===== config.mk =====
export PLATFORM = ihp-sg13g2
export DESIGN_NAME = prog_loader
export DESIGN_NICKNAME = d
export VERILOG_FILES = /design/src/rtl/loader_pkg.sv /design/src/rtl/loader_csum.sv /design/src/rtl/prog_loader.sv
export SDC_FILE = /design/constraint.sdc
export NUM_CORES = 1
export LEC_CHECK = 0
export BUFFER_PORTS_ARGS = -buffer_cell sg13g2_buf_2
export CAP_MARGIN = 20
export CORE_MARGIN = 24
export CORE_UTILIZATION = 39
export DETAILED_ROUTE_END_ITERATION = 6
export PLACE_DENSITY_LB_ADDON = 0.12
export RECOVER_POWER = 100
export SYNTH_ARGS = -nofsm -noshare
export SYNTH_HDL_FRONTEND = slang
export SYNTH_SLANG_ARGS = --single-unit

===== constraint.sdc =====
create_clock -name clk -period 3.2 [get_ports clk]
set_input_delay 0.32 -clock clk [delete_from_list [all_inputs] [get_ports clk]]
set_output_delay 0.32 -clock clk [all_outputs]
set_load 0.02 [all_outputs]

===== src/rtl/loader_pkg.sv =====
// Shared types and constants for the program loader.
package loader_pkg;

  typedef enum logic [2:0] {
    S_IDLE,
    S_LEN,
    S_DATA,
    S_CSUM,
    S_DONE
  } state_t;

  localparam logic [7:0] DEF_START_BYTE = 8'hA5;
  localparam int         MAX_LEN        = 256;

endpackage


===== src/rtl/loader_csum.sv =====
// 8-bit modulo-256 checksum accumulator for the program loader.
module loader_csum
  import loader_pkg::*;
(
  input  logic       clk,
  input  logic       reset,
  input  logic       clear,
  input  logic       add_en,
  input  logic [7:0] add_data,
  output logic [7:0] sum
);

  always_ff @(posedge clk) begin
    if (reset) begin
      sum <= 8'h00;
    end else if (clear) begin
      sum <= 8'h00;
    end else if (add_en) begin
      sum <= sum + add_data;
    end
  end

endmodule


===== src/rtl/prog_loader.sv =====
// Byte-stream program loader that writes a framed image into RAM.
// Optional checksum byte enabled with PROG_LOADER_CSUM_EN.
module prog_loader
  import loader_pkg::*;
#(
  parameter logic [7:0] START_BYTE = DEF_START_BYTE,
  parameter logic [7:0] BASE_ADDR  = 8'h00
) (
  input  logic       clk,
  input  logic       reset,
  input  logic [7:0] in_data,
  input  logic       in_valid,
  output logic       in_ready,
  output logic [7:0] mem_addr,
  output logic [7:0] mem_wdata,
  output logic       mem_we,
  output logic       cpu_hold,
  output logic       done,
  output logic       error
);

  state_t     state;
  logic [8:0] remaining;
  logic [7:0] addr;
  logic       xfer;

  assign in_ready = (state != S_DONE);
  assign xfer     = in_valid && in_ready;

`ifdef PROG_LOADER_CSUM_EN
  logic [7:0] sum;
  logic       err_q;

  loader_csum u_csum (
    .clk      (clk),
    .reset    (reset),
    .clear    (state == S_LEN && xfer),
    .add_en   (state == S_DATA && xfer),
    .add_data (in_data),
    .sum      (sum)
  );

  assign error = err_q;
`else
  assign error = 1'b0;
`endif

  always_ff @(posedge clk) begin
    if (reset) begin
      state     <= S_IDLE;
      remaining <= 9'd0;
      addr      <= 8'h00;
      mem_we    <= 1'b0;
      mem_addr  <= 8'h00;
      mem_wdata <= 8'h00;
      cpu_hold  <= 1'b1;
      done      <= 1'b0;
`ifdef PROG_LOADER_CSUM_EN
      err_q     <= 1'b0;
`endif
    end else begin
      mem_we <= 1'b0;
      unique case (state)
        S_IDLE: begin
          if (xfer && in_data == START_BYTE) begin
            state <= S_LEN;
`ifdef PROG_LOADER_CSUM_EN
            err_q <= 1'b0;
`endif
          end
        end
        S_LEN: begin
          if (xfer) begin
            // A length byte of zero encodes a full 256-byte image
            remaining <= (in_data == 8'h00) ? 9'(MAX_LEN)
                                            : {1'b0, in_data};
            addr      <= BASE_ADDR;
            state     <= S_DATA;
          end
        end
        S_DATA: begin
          if (xfer) begin
            mem_we    <= 1'b1;
            mem_addr  <= addr;
            mem_wdata <= in_data;
            addr      <= addr + 8'd1;
            remaining <= remaining - 9'd1;
            if (remaining == 9'd1) begin
`ifdef PROG_LOADER_CSUM_EN
              state    <= S_CSUM;
`else
              state    <= S_DONE;
              done     <= 1'b1;
              cpu_hold <= 1'b0;
`endif
            end
          end
        end
`ifdef PROG_LOADER_CSUM_EN
        S_CSUM: begin
          if (xfer) begin
            if (in_data == sum) begin
              state    <= S_DONE;
              done     <= 1'b1;
              cpu_hold <= 1'b0;
            end else begin
              state <= S_IDLE;
              err_q <= 1'b1;
            end
          end
        end
`endif
        S_DONE: begin
          state <= S_DONE;
        end
        default: begin
          state <= S_IDLE;
        end
      endcase
    end
  end

endmodule


* After elaboration in Yosys (flattened, before gate mapping) *
Index checks and enable logic that the tools add are counted.

word-level totals
  word-level logic and storage cells = 44
  output and inout bits = 21
  register bits = 39

cells by class
  eq/ne operators = 10
  reduce and logical (&&, ||, !) cells = 10
  bitwise logic cells = 1
  add/sub/neg operators = 2
  muxes and demuxes = 13

operators by type and width
  kind                   count
  $mux W9                3
  $pmux W9 S2            1
  $mux W8                2
  $pmux W8 S2            1
  $mux W3                4
  $pmux W3 S4            1
  $eq A9 B1 Y1 const B   1
  $sub A9 B1 Y9 const B  1
  $add A8 B1 Y8 const B  1
  $eq A8 B8 Y1 const B   1
  $logic_not A8 Y1       1
  $ne A2 B2 Y1 const B   4
  $reduce_and A3 Y1      2
  $reduce_and A4 Y1      1
  $eq A3 B1 Y1 const B   1
  $eq A3 B2 Y1 const B   1
  $eq A3 B3 Y1 const B   1
  $logic_not A3 Y1       1
  $ne A3 B3 Y1 const B   1
  $logic_and A1 B1 Y1    2
  $reduce_and A2 Y1      1
  $reduce_bool A2 Y1     1
  $reduce_or A2 Y1       1
  $mux W1                1
  $not A1 Y1             1

* Depth between registers and ports, before layout *
Gate-level depths: netlist of run 1.

  word-level depth = 5
  gate-level depth with buffers = 7
  depth with buffers taken out = 5

* Least setup slack after synthesis of run 1 *
OpenSTA, ideal clock, no wires.

  path type = input-to-reg
  from = input in_valid
  to = register addr[1]
  cell stages on the path = 7
  buffers on the path = 2
  setup slack = 2149 ps
  data arrival time = 930 ps
  path through = nor2b_1 > and2_1 > buf_2 > buf_4 > nand2_1 > xor2_1 > nor2_1

on the way
  word-level cells in the longest chain between the ends = 3
  elaborated cells between the ends (all ways) = 4
  classes of those cells = eq/ne: 2; reduce/logical: 2

ends and longest elaborated chain
  item                                    RTL line           text
  start: declaration                      prog_loader.sv:12  input logic in_valid,
  $logic_and A1 B1 Y1 (*)                 prog_loader.sv:28  assign xfer = in_valid && in_ready;
  $ne A2 B2 Y1 (no source line)           -
  $reduce_and A3 Y1 (no source line) (*)  -
  end signal: assignment                  prog_loader.sv:86  addr <= addr + 8'd1;
  end: declaration                        prog_loader.sv:24  logic [7:0] addr;

Mark *: on every way between the ends. The rest lies on a longest branch, timed or not.
A chain may end at the register's enable or synchronous reset.

* Worst setup path in the final report of run 1 *
  from = register state[0]
  to = register cpu_hold

on the way
  word-level cells in the longest chain between the ends = 3
  elaborated cells between the ends (all ways) = 4
  classes of those cells = eq/ne: 2; reduce/logical: 2

ends and longest elaborated chain
  item                                    RTL line           text
  start: declaration                      prog_loader.sv:22  state_t state;
  start signal: assignment                prog_loader.sv:50  state <= S_IDLE;
  start signal: assignment                prog_loader.sv:66  state <= S_LEN;
  start signal: assignment                prog_loader.sv:78  state <= S_DATA;
  $ne A3 B3 Y1                            prog_loader.sv:27  assign in_ready = (state != S_DONE);
  $logic_and A1 B1 Y1                     prog_loader.sv:28
  $reduce_and A3 Y1 (no source line) (*)  -
  end signal: assignment                  prog_loader.sv:56  cpu_hold <= 1'b1;
  end signal: assignment                  prog_loader.sv:94  cpu_hold <= 1'b0;
  end: declaration                        prog_loader.sv:17  output logic cpu_hold,

Marks and branches as above.

==> results of run 1 <==
[routing by layer]
layer | routed length, microns | global-route usage | vias to the layer above
Metal5 | 0 | 0 | -
Metal4 | 85 | 0 | 0
Metal3 | 3040 | 0.0719 | 18
Metal2 | 3630 | 0.114 | 714
Metal1 | - | - | 887
[worst min-delay path by stage]
stage / slack [ps] / cells past startpoint / end / start
6_report: 210 / 2 / done$_SDFFE_PP0P_ / reset
5_1_grt: 200 / 2 / done$_SDFFE_PP0P_ / reset
3_5_place_dp: 280 / 2 / done$_SDFFE_PP0P_ / done$_SDFFE_PP0P_
4_1_cts: 210 / 2 / done$_SDFFE_PP0P_ / reset
3_3_place_gp: 280 / 2 / done$_SDFFE_PP0P_ / done$_SDFFE_PP0P_
2_1_floorplan: 280 / 2 / remaining[5]$_SDFFE_PP0P_ / remaining[5]$_SDFFE_PP0P_
[flip-flops by register name (all words and copies together), names as in the netlist]
signal,count
addr,8
cpu_hold,1
mem_wdata,8
mem_we,1
done,1
state,3
mem_addr,8
remaining,9
[cells by family after synthesis]
group,count (synthesis),share of synthesized area
buffers and inverters,16,0.0435
XOR/XNOR,8,0.0310
AO/OA/AOI/OAI,46,0.133
AND/OR/NAND/NOR,100,0.245
multiplexers,7,0.0339
flip-flops,39,0.509
other,2,0.00387
[cells in the final DEF (no fill, tap or decap)]
cell type	Yosys	layout
buf_2	3	9
a21o_1	4	4
mux2_1	7	7
inv_1	3	4
or4_1	1	1
and3_1	1	1
nor4_1	4	5
buf_4	2	9
tiehi	1	39
nand2_1	19	28
nand2_2	21	12
or2_1	5	5
xor2_1	5	5
o21ai_1	12	12
and2_1	3	3
a21oi_2	10	9
dfrbpq_1	39	39
nor2_1	23	25
nand4_1	2	2
nand2b_1	2	3
buf_1	6	35
nor2b_1	4	4
a21oi_1	12	13
or3_1	1	1
nand3_1	3	3
tielo	1	1
a22oi_1	8	8
nor3_1	6	6
nand3b_1	1	1
xnor2_1	3	3
[report_power, final]
part / switching, uW / internal (uW) / total [uW]
sequential: 0.0821 / 656 / 656
clock: 113 / 104 / 217
combinational: 17.9 / 6.96 / 24.9
total: 130 / 767 / 898
[synth_stat cells, types with 5 or more instances]
cell      count  area share
a21oi_1      12       0.029
a21oi_2      10       0.039
a22oi_1       8       0.023
buf_1         6       0.012
dfrbpq_1     39        0.51
mux2_1        7       0.034
nand2_1      19       0.037
nand2_2      21       0.061
nor2_1       23       0.045
nor3_1        6       0.015
o21ai_1      12       0.029
or2_1         5       0.012
xor2_1        5       0.019
[area by class of cell]
cell class	instances	area (sq um)	share of cell area
multi-input combinational	161	1600	0.373
clock buffer	9	131	0.0305
sequential	39	1910	0.445
inverter	3	16.3	0.00381
timing repair buffer	44	336	0.0783
tie	40	290	0.0677
clock inverter	1	5.44	0.00127
[through the flow]
| stage | utilization | hold WS [ps] | total power [uW] | setup slack [ps] |
|---|---|---|---|---|
| after floorplan | - | 281 | 678 | 2150 |
| after global placement | 0.460 | 284 | 689 | 1750 |
| after detailed placement | 0.460 | 283 | 689 | 1740 |
| after CTS | 0.474 | 207 | 904 | 1840 |
| after global routing | 0.464 | 196 | 929 | 1460 |
| final | 0.464 | 215 | 898 | 1660 |
==> metrics.md, run 1 <==
| Metric | Value |
|---|---|
| CP Class | `reg -> reg` |
| Data required time of the worst path | `3320 ps` |
| Crit Path Max Fanout | `8` |
| Routed Antenna Nets | `0` |
| Total GRT Usage | `0.0454` |
| WL final | `6760 microns` |
| Worst min path class | `in -> reg` |
| Critical path depth | `6` |
| Seq/Total Area, Yosys | `0.509` |
| Rows | `25` |
| Area Overhead vs Synth | `14.4%` |
| Port Buffer Count | `30` |
| # Taps | `0` |
| RD Place Congestion | `0.495` |
| Crit. Startpoint | `state[0]$_SDFFE_PP0P_` |
| Die Ht | `146 microns` |
| Diode count | `0` |
| R2R Path Start | `state[0]$_SDFFE_PP0P_` |
| HPWL Detailed | `5220 microns` |
| Worst Setup Start Kind | `flop` |
| Cells after synthesis | `218` |
| Worst-path cell chain | `xor2_1 -> nand2_1 -> nor2_1 -> buf_1 -> nand2_1 -> a21o_1` |
| Cell area after layout | `4290 sq um` |
| P_leak | `0.316 uW` |
| R2r setup slk | `1660 ps` |
| Initial Util | `0.405` |
| CTS tree | `done` |
| Hold_buf cts | `0` |
| Post-CTS Setup Repair Bufs | `0` |
| Resize count post-CTS | `0` |
| Synth cell types | `34` |
| Reg2reg end | `cpu_hold$_SDFFE_PP1P_` |
| Worst skew pair latency | `230 ps` |
| Fin crit period | `1540 ps` |
| Layout Skew | `4.81 ps` |
| Max_cap viols | `0` |
| Fmax | `649 MHz` |
| Top delay family on crit path | `simple AND/OR/NAND/NOR gates` |
| CP endpoint kind | `flop` |
| Average size of a mapped cell | `17.2 sq um` |
| Setup TNS | `0 ps` |
| Ys flop type | `dfrbpq_1` |
| Worst ir drop on vdd | `1.61 mV` |
| Vias in the first global route | `1,696` |
| Detailed Routing Iterations Pass 1 | `4` |
| First DRT Iteration DRCs | `145` |
| Synth warn | `1` |
| RSZ-0062 raised after global routing | `false` |
| Slew HR | `0.846` |
| Routed WL per cell | `22.7 microns` |
| Yosys reg bits | `39` |
| Placed insts | `287` |
| Vias per cell | `5.45` |
| Slowest cell on crit path | `nor2_1` |
| # fillers | `599` |
| Fin crit share | `0.481` |
| CORE AREA | `9250 sq um` |
| Max clock buf depth | `2` |
| Worst path max stage delay | `350 ps` |
| Final Max Slew Viols | `0` |
| First-pass GRT wire length | `10,800 microns` |
| Final Hold Vio Count | `0` |
| H-tree depth | `3` |
| Crit path to | `cpu_hold$_SDFFE_PP1P_` |
| Slew at the pin closest to its max-slew limit | `386 ps` |
| Worst r2r path cells | `6` |
| Root Buffer | `buf_4` |
| Power Dens Cells | `209 nW/um^2` |
| Die ar. | `21,300 sq um` |
| Post-Layout Cell Count | `297` |
| CP dominant cell by count | `nand2_1` |
| Share of post-route cells with drive strength above 1 | `0.131` |
| Largest net degree at the start of global routing | `9` |
| CP bufs+invs | `1` |
| Final setup vio count | `0` |
| Gr ovfl total | `0` |
| Die X | `146 microns` |
| Nets@finish | `309` |
| Clock Pin Slew Worst Setup and Hold Paths | `40 ps` |
| I/O Pins | `32` |
| Number of vias in the routed layout | `1,619` |
| Max-fanout violation count | `0` |
| Clock Sinks | `39` |
| Run status | `finished, final reports clean` |
| DP Area | `4250 sq um` |
| Num CTS Buffers | `9` |
| Mapped Area | `3750 sq um` |
| DRC viols | `0` |
| Crit path DAT | `1660 ps` |
| Initial antenna violation count | `0` |
Note: power is estimated with default switching activity, not from simulation.
==> inputs of run 2 (changes only) <==
==> constraint.sdc (replaced) <==
create_clock -name clk -period 1.3 [get_ports clk]
set_input_delay 0.13 -clock clk [delete_from_list [all_inputs] [get_ports clk]]
set_output_delay 0.13 -clock clk [all_outputs]
set_load 0.02 [all_outputs]
==> run 2 against run 1 <==
Against the previous run: count of clock-buffer cells in the layout stayed put; maximum frequency increased by 33%; non-clock buffer count grew 1; setup slack lost 1500 ps; sequential share of layout area shrank 0.34 points; global-route usage is essentially flat; critical path depth unchanged; die area is the same; utilization up 0.35 points; flip-flop and latch count unchanged; wire length decreased by 1.9%; cell area is 0.76% higher; critical endpoint is now remaining[6]$_SDFFE_PP0P_; largest cell class unchanged; largest power group unchanged; highest routed layer unchanged.
==> metrics.md, run 2 (synthesis gave the netlist of run 1 again) <==
| Metric | Value |
|---|---|
| CORE AREA | `9250 sq um (unchanged)` |
| Largest net degree at the start of global routing | `9 (unchanged)` |
| First DRT Iteration DRCs | `89 (-39%)` |
| Fin crit period | `1160 ps (-382 ps)` |
| Switching Fraction | `0.146 (+0.000186)` |
| Initial Util | `0.405 (unchanged)` |
| Final Hold Vio Count | `0 (unchanged)` |
| Worst-path cell chain | `xor2_1 -> and2_1 -> buf_1 -> o21ai_1 -> a22oi_1 -> nor2_1` |
| Final worst slack | `141 ps (-1520 ps)` |
| R2r setup slk | `140 ps (-1520 ps)` |
| Most frequent cells in the layout | `39 x dfrbpq_1, 39 x tiehi, 34 x buf_1` |
| Routed WL per cell | `22.2 microns (-2.3%)` |
| Final Max Slew Viols | `0 (unchanged)` |
| HPWL Detailed | `5300 microns (+1.5%)` |
| Hold endpoint | `state[2]$_SDFFE_PP0P_` |
| # fillers | `605 (+1.0%)` |
| Fin crit share | `0.892 (+0.410)` |
| Port Buffer Count | `30 (unchanged)` |
| Metal2 WL | `3530 microns (-2.7%)` |
| H-tree depth | `3 (unchanged)` |
| Routed Antenna Nets | `0 (unchanged)` |
| Die X | `146 microns (unchanged)` |
| I/O Pins | `32 (unchanged)` |
| Hold Path Depth | `2 (unchanged)` |
| P_leak | `0.312 uW (-1.2%)` |
| Min-delay src | `reset` |
| Fmax | `863 MHz (+33%)` |
| First-pass GRT wire length | `10,600 microns (-1.7%)` |
| Crit path DAT | `1280 ps (-380 ps)` |
| Worst path max stage delay | `250 ps (-100 ps)` |
| Die ar. | `21,300 sq um (unchanged)` |
| Clock Pin Slew Worst Setup and Hold Paths | `40 ps (about the same)` |
| Num CTS Buffers | `9 (unchanged)` |
| Vias per cell | `5.38 (-1.3%)` |
| Detailed Routing Iterations Pass 1 | `4 (unchanged)` |
| Data required time of the worst path | `1420 ps (-1900 ps)` |
| Crit. Startpoint | `state[1]$_SDFFE_PP0P_` |
| Cell internal power dissipation | `1890 uW (+150%)` |
| RSZ-0062 raised after global routing | `false` |
| Worst ir drop on vdd | `5.18 mV (+220%)` |
| Slowest cell on crit path | `dfrbpq_1` |
| Routed wire length on Metal3 | `2970 microns (-2.4%)` |
| Clock Sinks | `39 (unchanged)` |
| Worst Setup Start Kind | `flop` |
| Hold_buf cts | `0 (unchanged)` |
| Setup TNS | `0 ps (unchanged)` |
| Reg power frac | `0.731 (about the same)` |
| Slew HR | `0.908 (+0.0614)` |
| WL final | `6630 microns (-1.9%)` |
| Final setup vio count | `0 (unchanged)` |
| Number of vias in the routed layout | `1,604 (-0.93%)` |
| CP Class | `reg -> reg` |
| Area Overhead vs Synth | `15.2%` |
| Switch Pwr | `322 uW (+150%)` |
| Slew at the pin closest to its max-slew limit | `232 ps (-154 ps)` |
| # Taps | `0 (unchanged)` |
| Power Dens Cells | `511 nW/um^2 (+140%)` |
| CP endpoint kind | `flop` |
| Die Ht | `146 microns (unchanged)` |
| Max clock buf depth | `2 (unchanged)` |
| CTS tree | `done` |
| RD Place Congestion | `0.495 (about the same)` |
| Wire length on Metal4 | `128 microns (+51%)` |
| Max-fanout violation count | `0 (unchanged)` |
| Worst skew pair latency | `240 ps (about the same)` |
| Rows | `25 (unchanged)` |
| Initial antenna violation count | `0 (unchanged)` |
| Gr ovfl total | `0 (unchanged)` |
| Total GRT Usage | `0.0450 (-0.000372)` |
| Max_cap viols | `0 (unchanged)` |
| Max reg flops | `9 (unchanged)` |
| Worst min path class | `in -> reg` |
| Diode count | `0 (unchanged)` |
| Nets@finish | `310 (+0.32%)` |
| Layout Skew | `3.56 ps (-1.25 ps)` |
| Share of post-route cells with drive strength above 1 | `0.148 (+0.0163)` |
| Comb pwr share | `0.027 (about the same)` |
| DRC viols | `0 (unchanged)` |
| Run status | `finished, final reports clean` |
| Reg2reg end | `remaining[6]$_SDFFE_PP0P_` |
| Vias in the first global route | `1,693 (-0.18%)` |
| R2R Path Start | `state[1]$_SDFFE_PP0P_` |
| Tot Pwr | `2210 uW (+150%)` |
| Pre-CTS setup slack | `129 ps (-1610 ps)` |
| Worst r2r path cells | `6 (unchanged)` |
| Crit Path Max Fanout | `8 (unchanged)` |
| Clock network power share | `0.242 (about the same)` |
| Resize count post-CTS | `0 (unchanged)` |
| Largest Register | `remaining` |
| Root Buffer | `buf_4` |
| Post-CTS Setup Repair Bufs | `0 (unchanged)` |
run 2: worst max path at each step:
stage          slack, ps                   endpoint  depth (start not counted)
2_1_floorplan        270   mem_addr[0]$_SDFFE_PP0P_                          7
3_3_place_gp         160   mem_addr[3]$_SDFFE_PP0P_                          6
3_5_place_dp         130   mem_addr[7]$_SDFFE_PP0P_                          6
4_1_cts              110   mem_addr[7]$_SDFFE_PP0P_                          6
5_1_grt               20  remaining[0]$_SDFFE_PP0P_                          6
6_report             140  remaining[6]$_SDFFE_PP0P_                          6
run 2: area by class of cell:
| cell class | instances | area, sq um | share of cell area |
|---|---|---|---|
| Sequential cell | 39 | 1910 | 0.442 |
| Multi-Input combinational cell | 161 | 1620 | 0.375 |
| Timing Repair Buffer | 45 | 347 | 0.0802 |
| Tie cell | 40 | 290 | 0.0672 |
| Clock buffer | 9 | 131 | 0.0302 |
| Inverter | 3 | 16.3 | 0.00378 |
| Clock inverter | 1 | 5.44 | 0.00126 |
run 2: stage by stage:
step	area, sq um	cells	hold WS, ps	util
global route	4320	298	59.7	0.467
CTS	4400	298	69.4	0.476
global placement	4270	288	284	0.461
detailed placement	4270	288	288	0.461
finish	4320	298	74.8	0.467
floorplan	4030	256	229	-
run 2: worst max-delay path: cells and delay by family (launching register included):
family	cells	cell delay, ps
xor+xnor	1	170
buf+inv	1	190
flops	1	250
compound gates	2	180
simple gates	2	250
run 2: metal layers:
metal   GRT usage  up-vias  share of wire
Metal5          0        -              0
Metal4          0        0          0.019
Metal3     0.0714       22           0.45
Metal2      0.113      691           0.53
Metal1          -      891              -
run 2: power by group through the flow:
stage | logic [uW] | clock network, uW | registers (uW)
2_1_floorplan | 35.0 | 0 | 1630
3_3_place_gp | 60.7 | 0 | 1640
3_5_place_dp | 59.9 | 0 | 1640
4_1_cts | 60.1 | 551 | 1610
5_1_grt | 68.5 | 609 | 1610
6_report | 60.5 | 534 | 1610
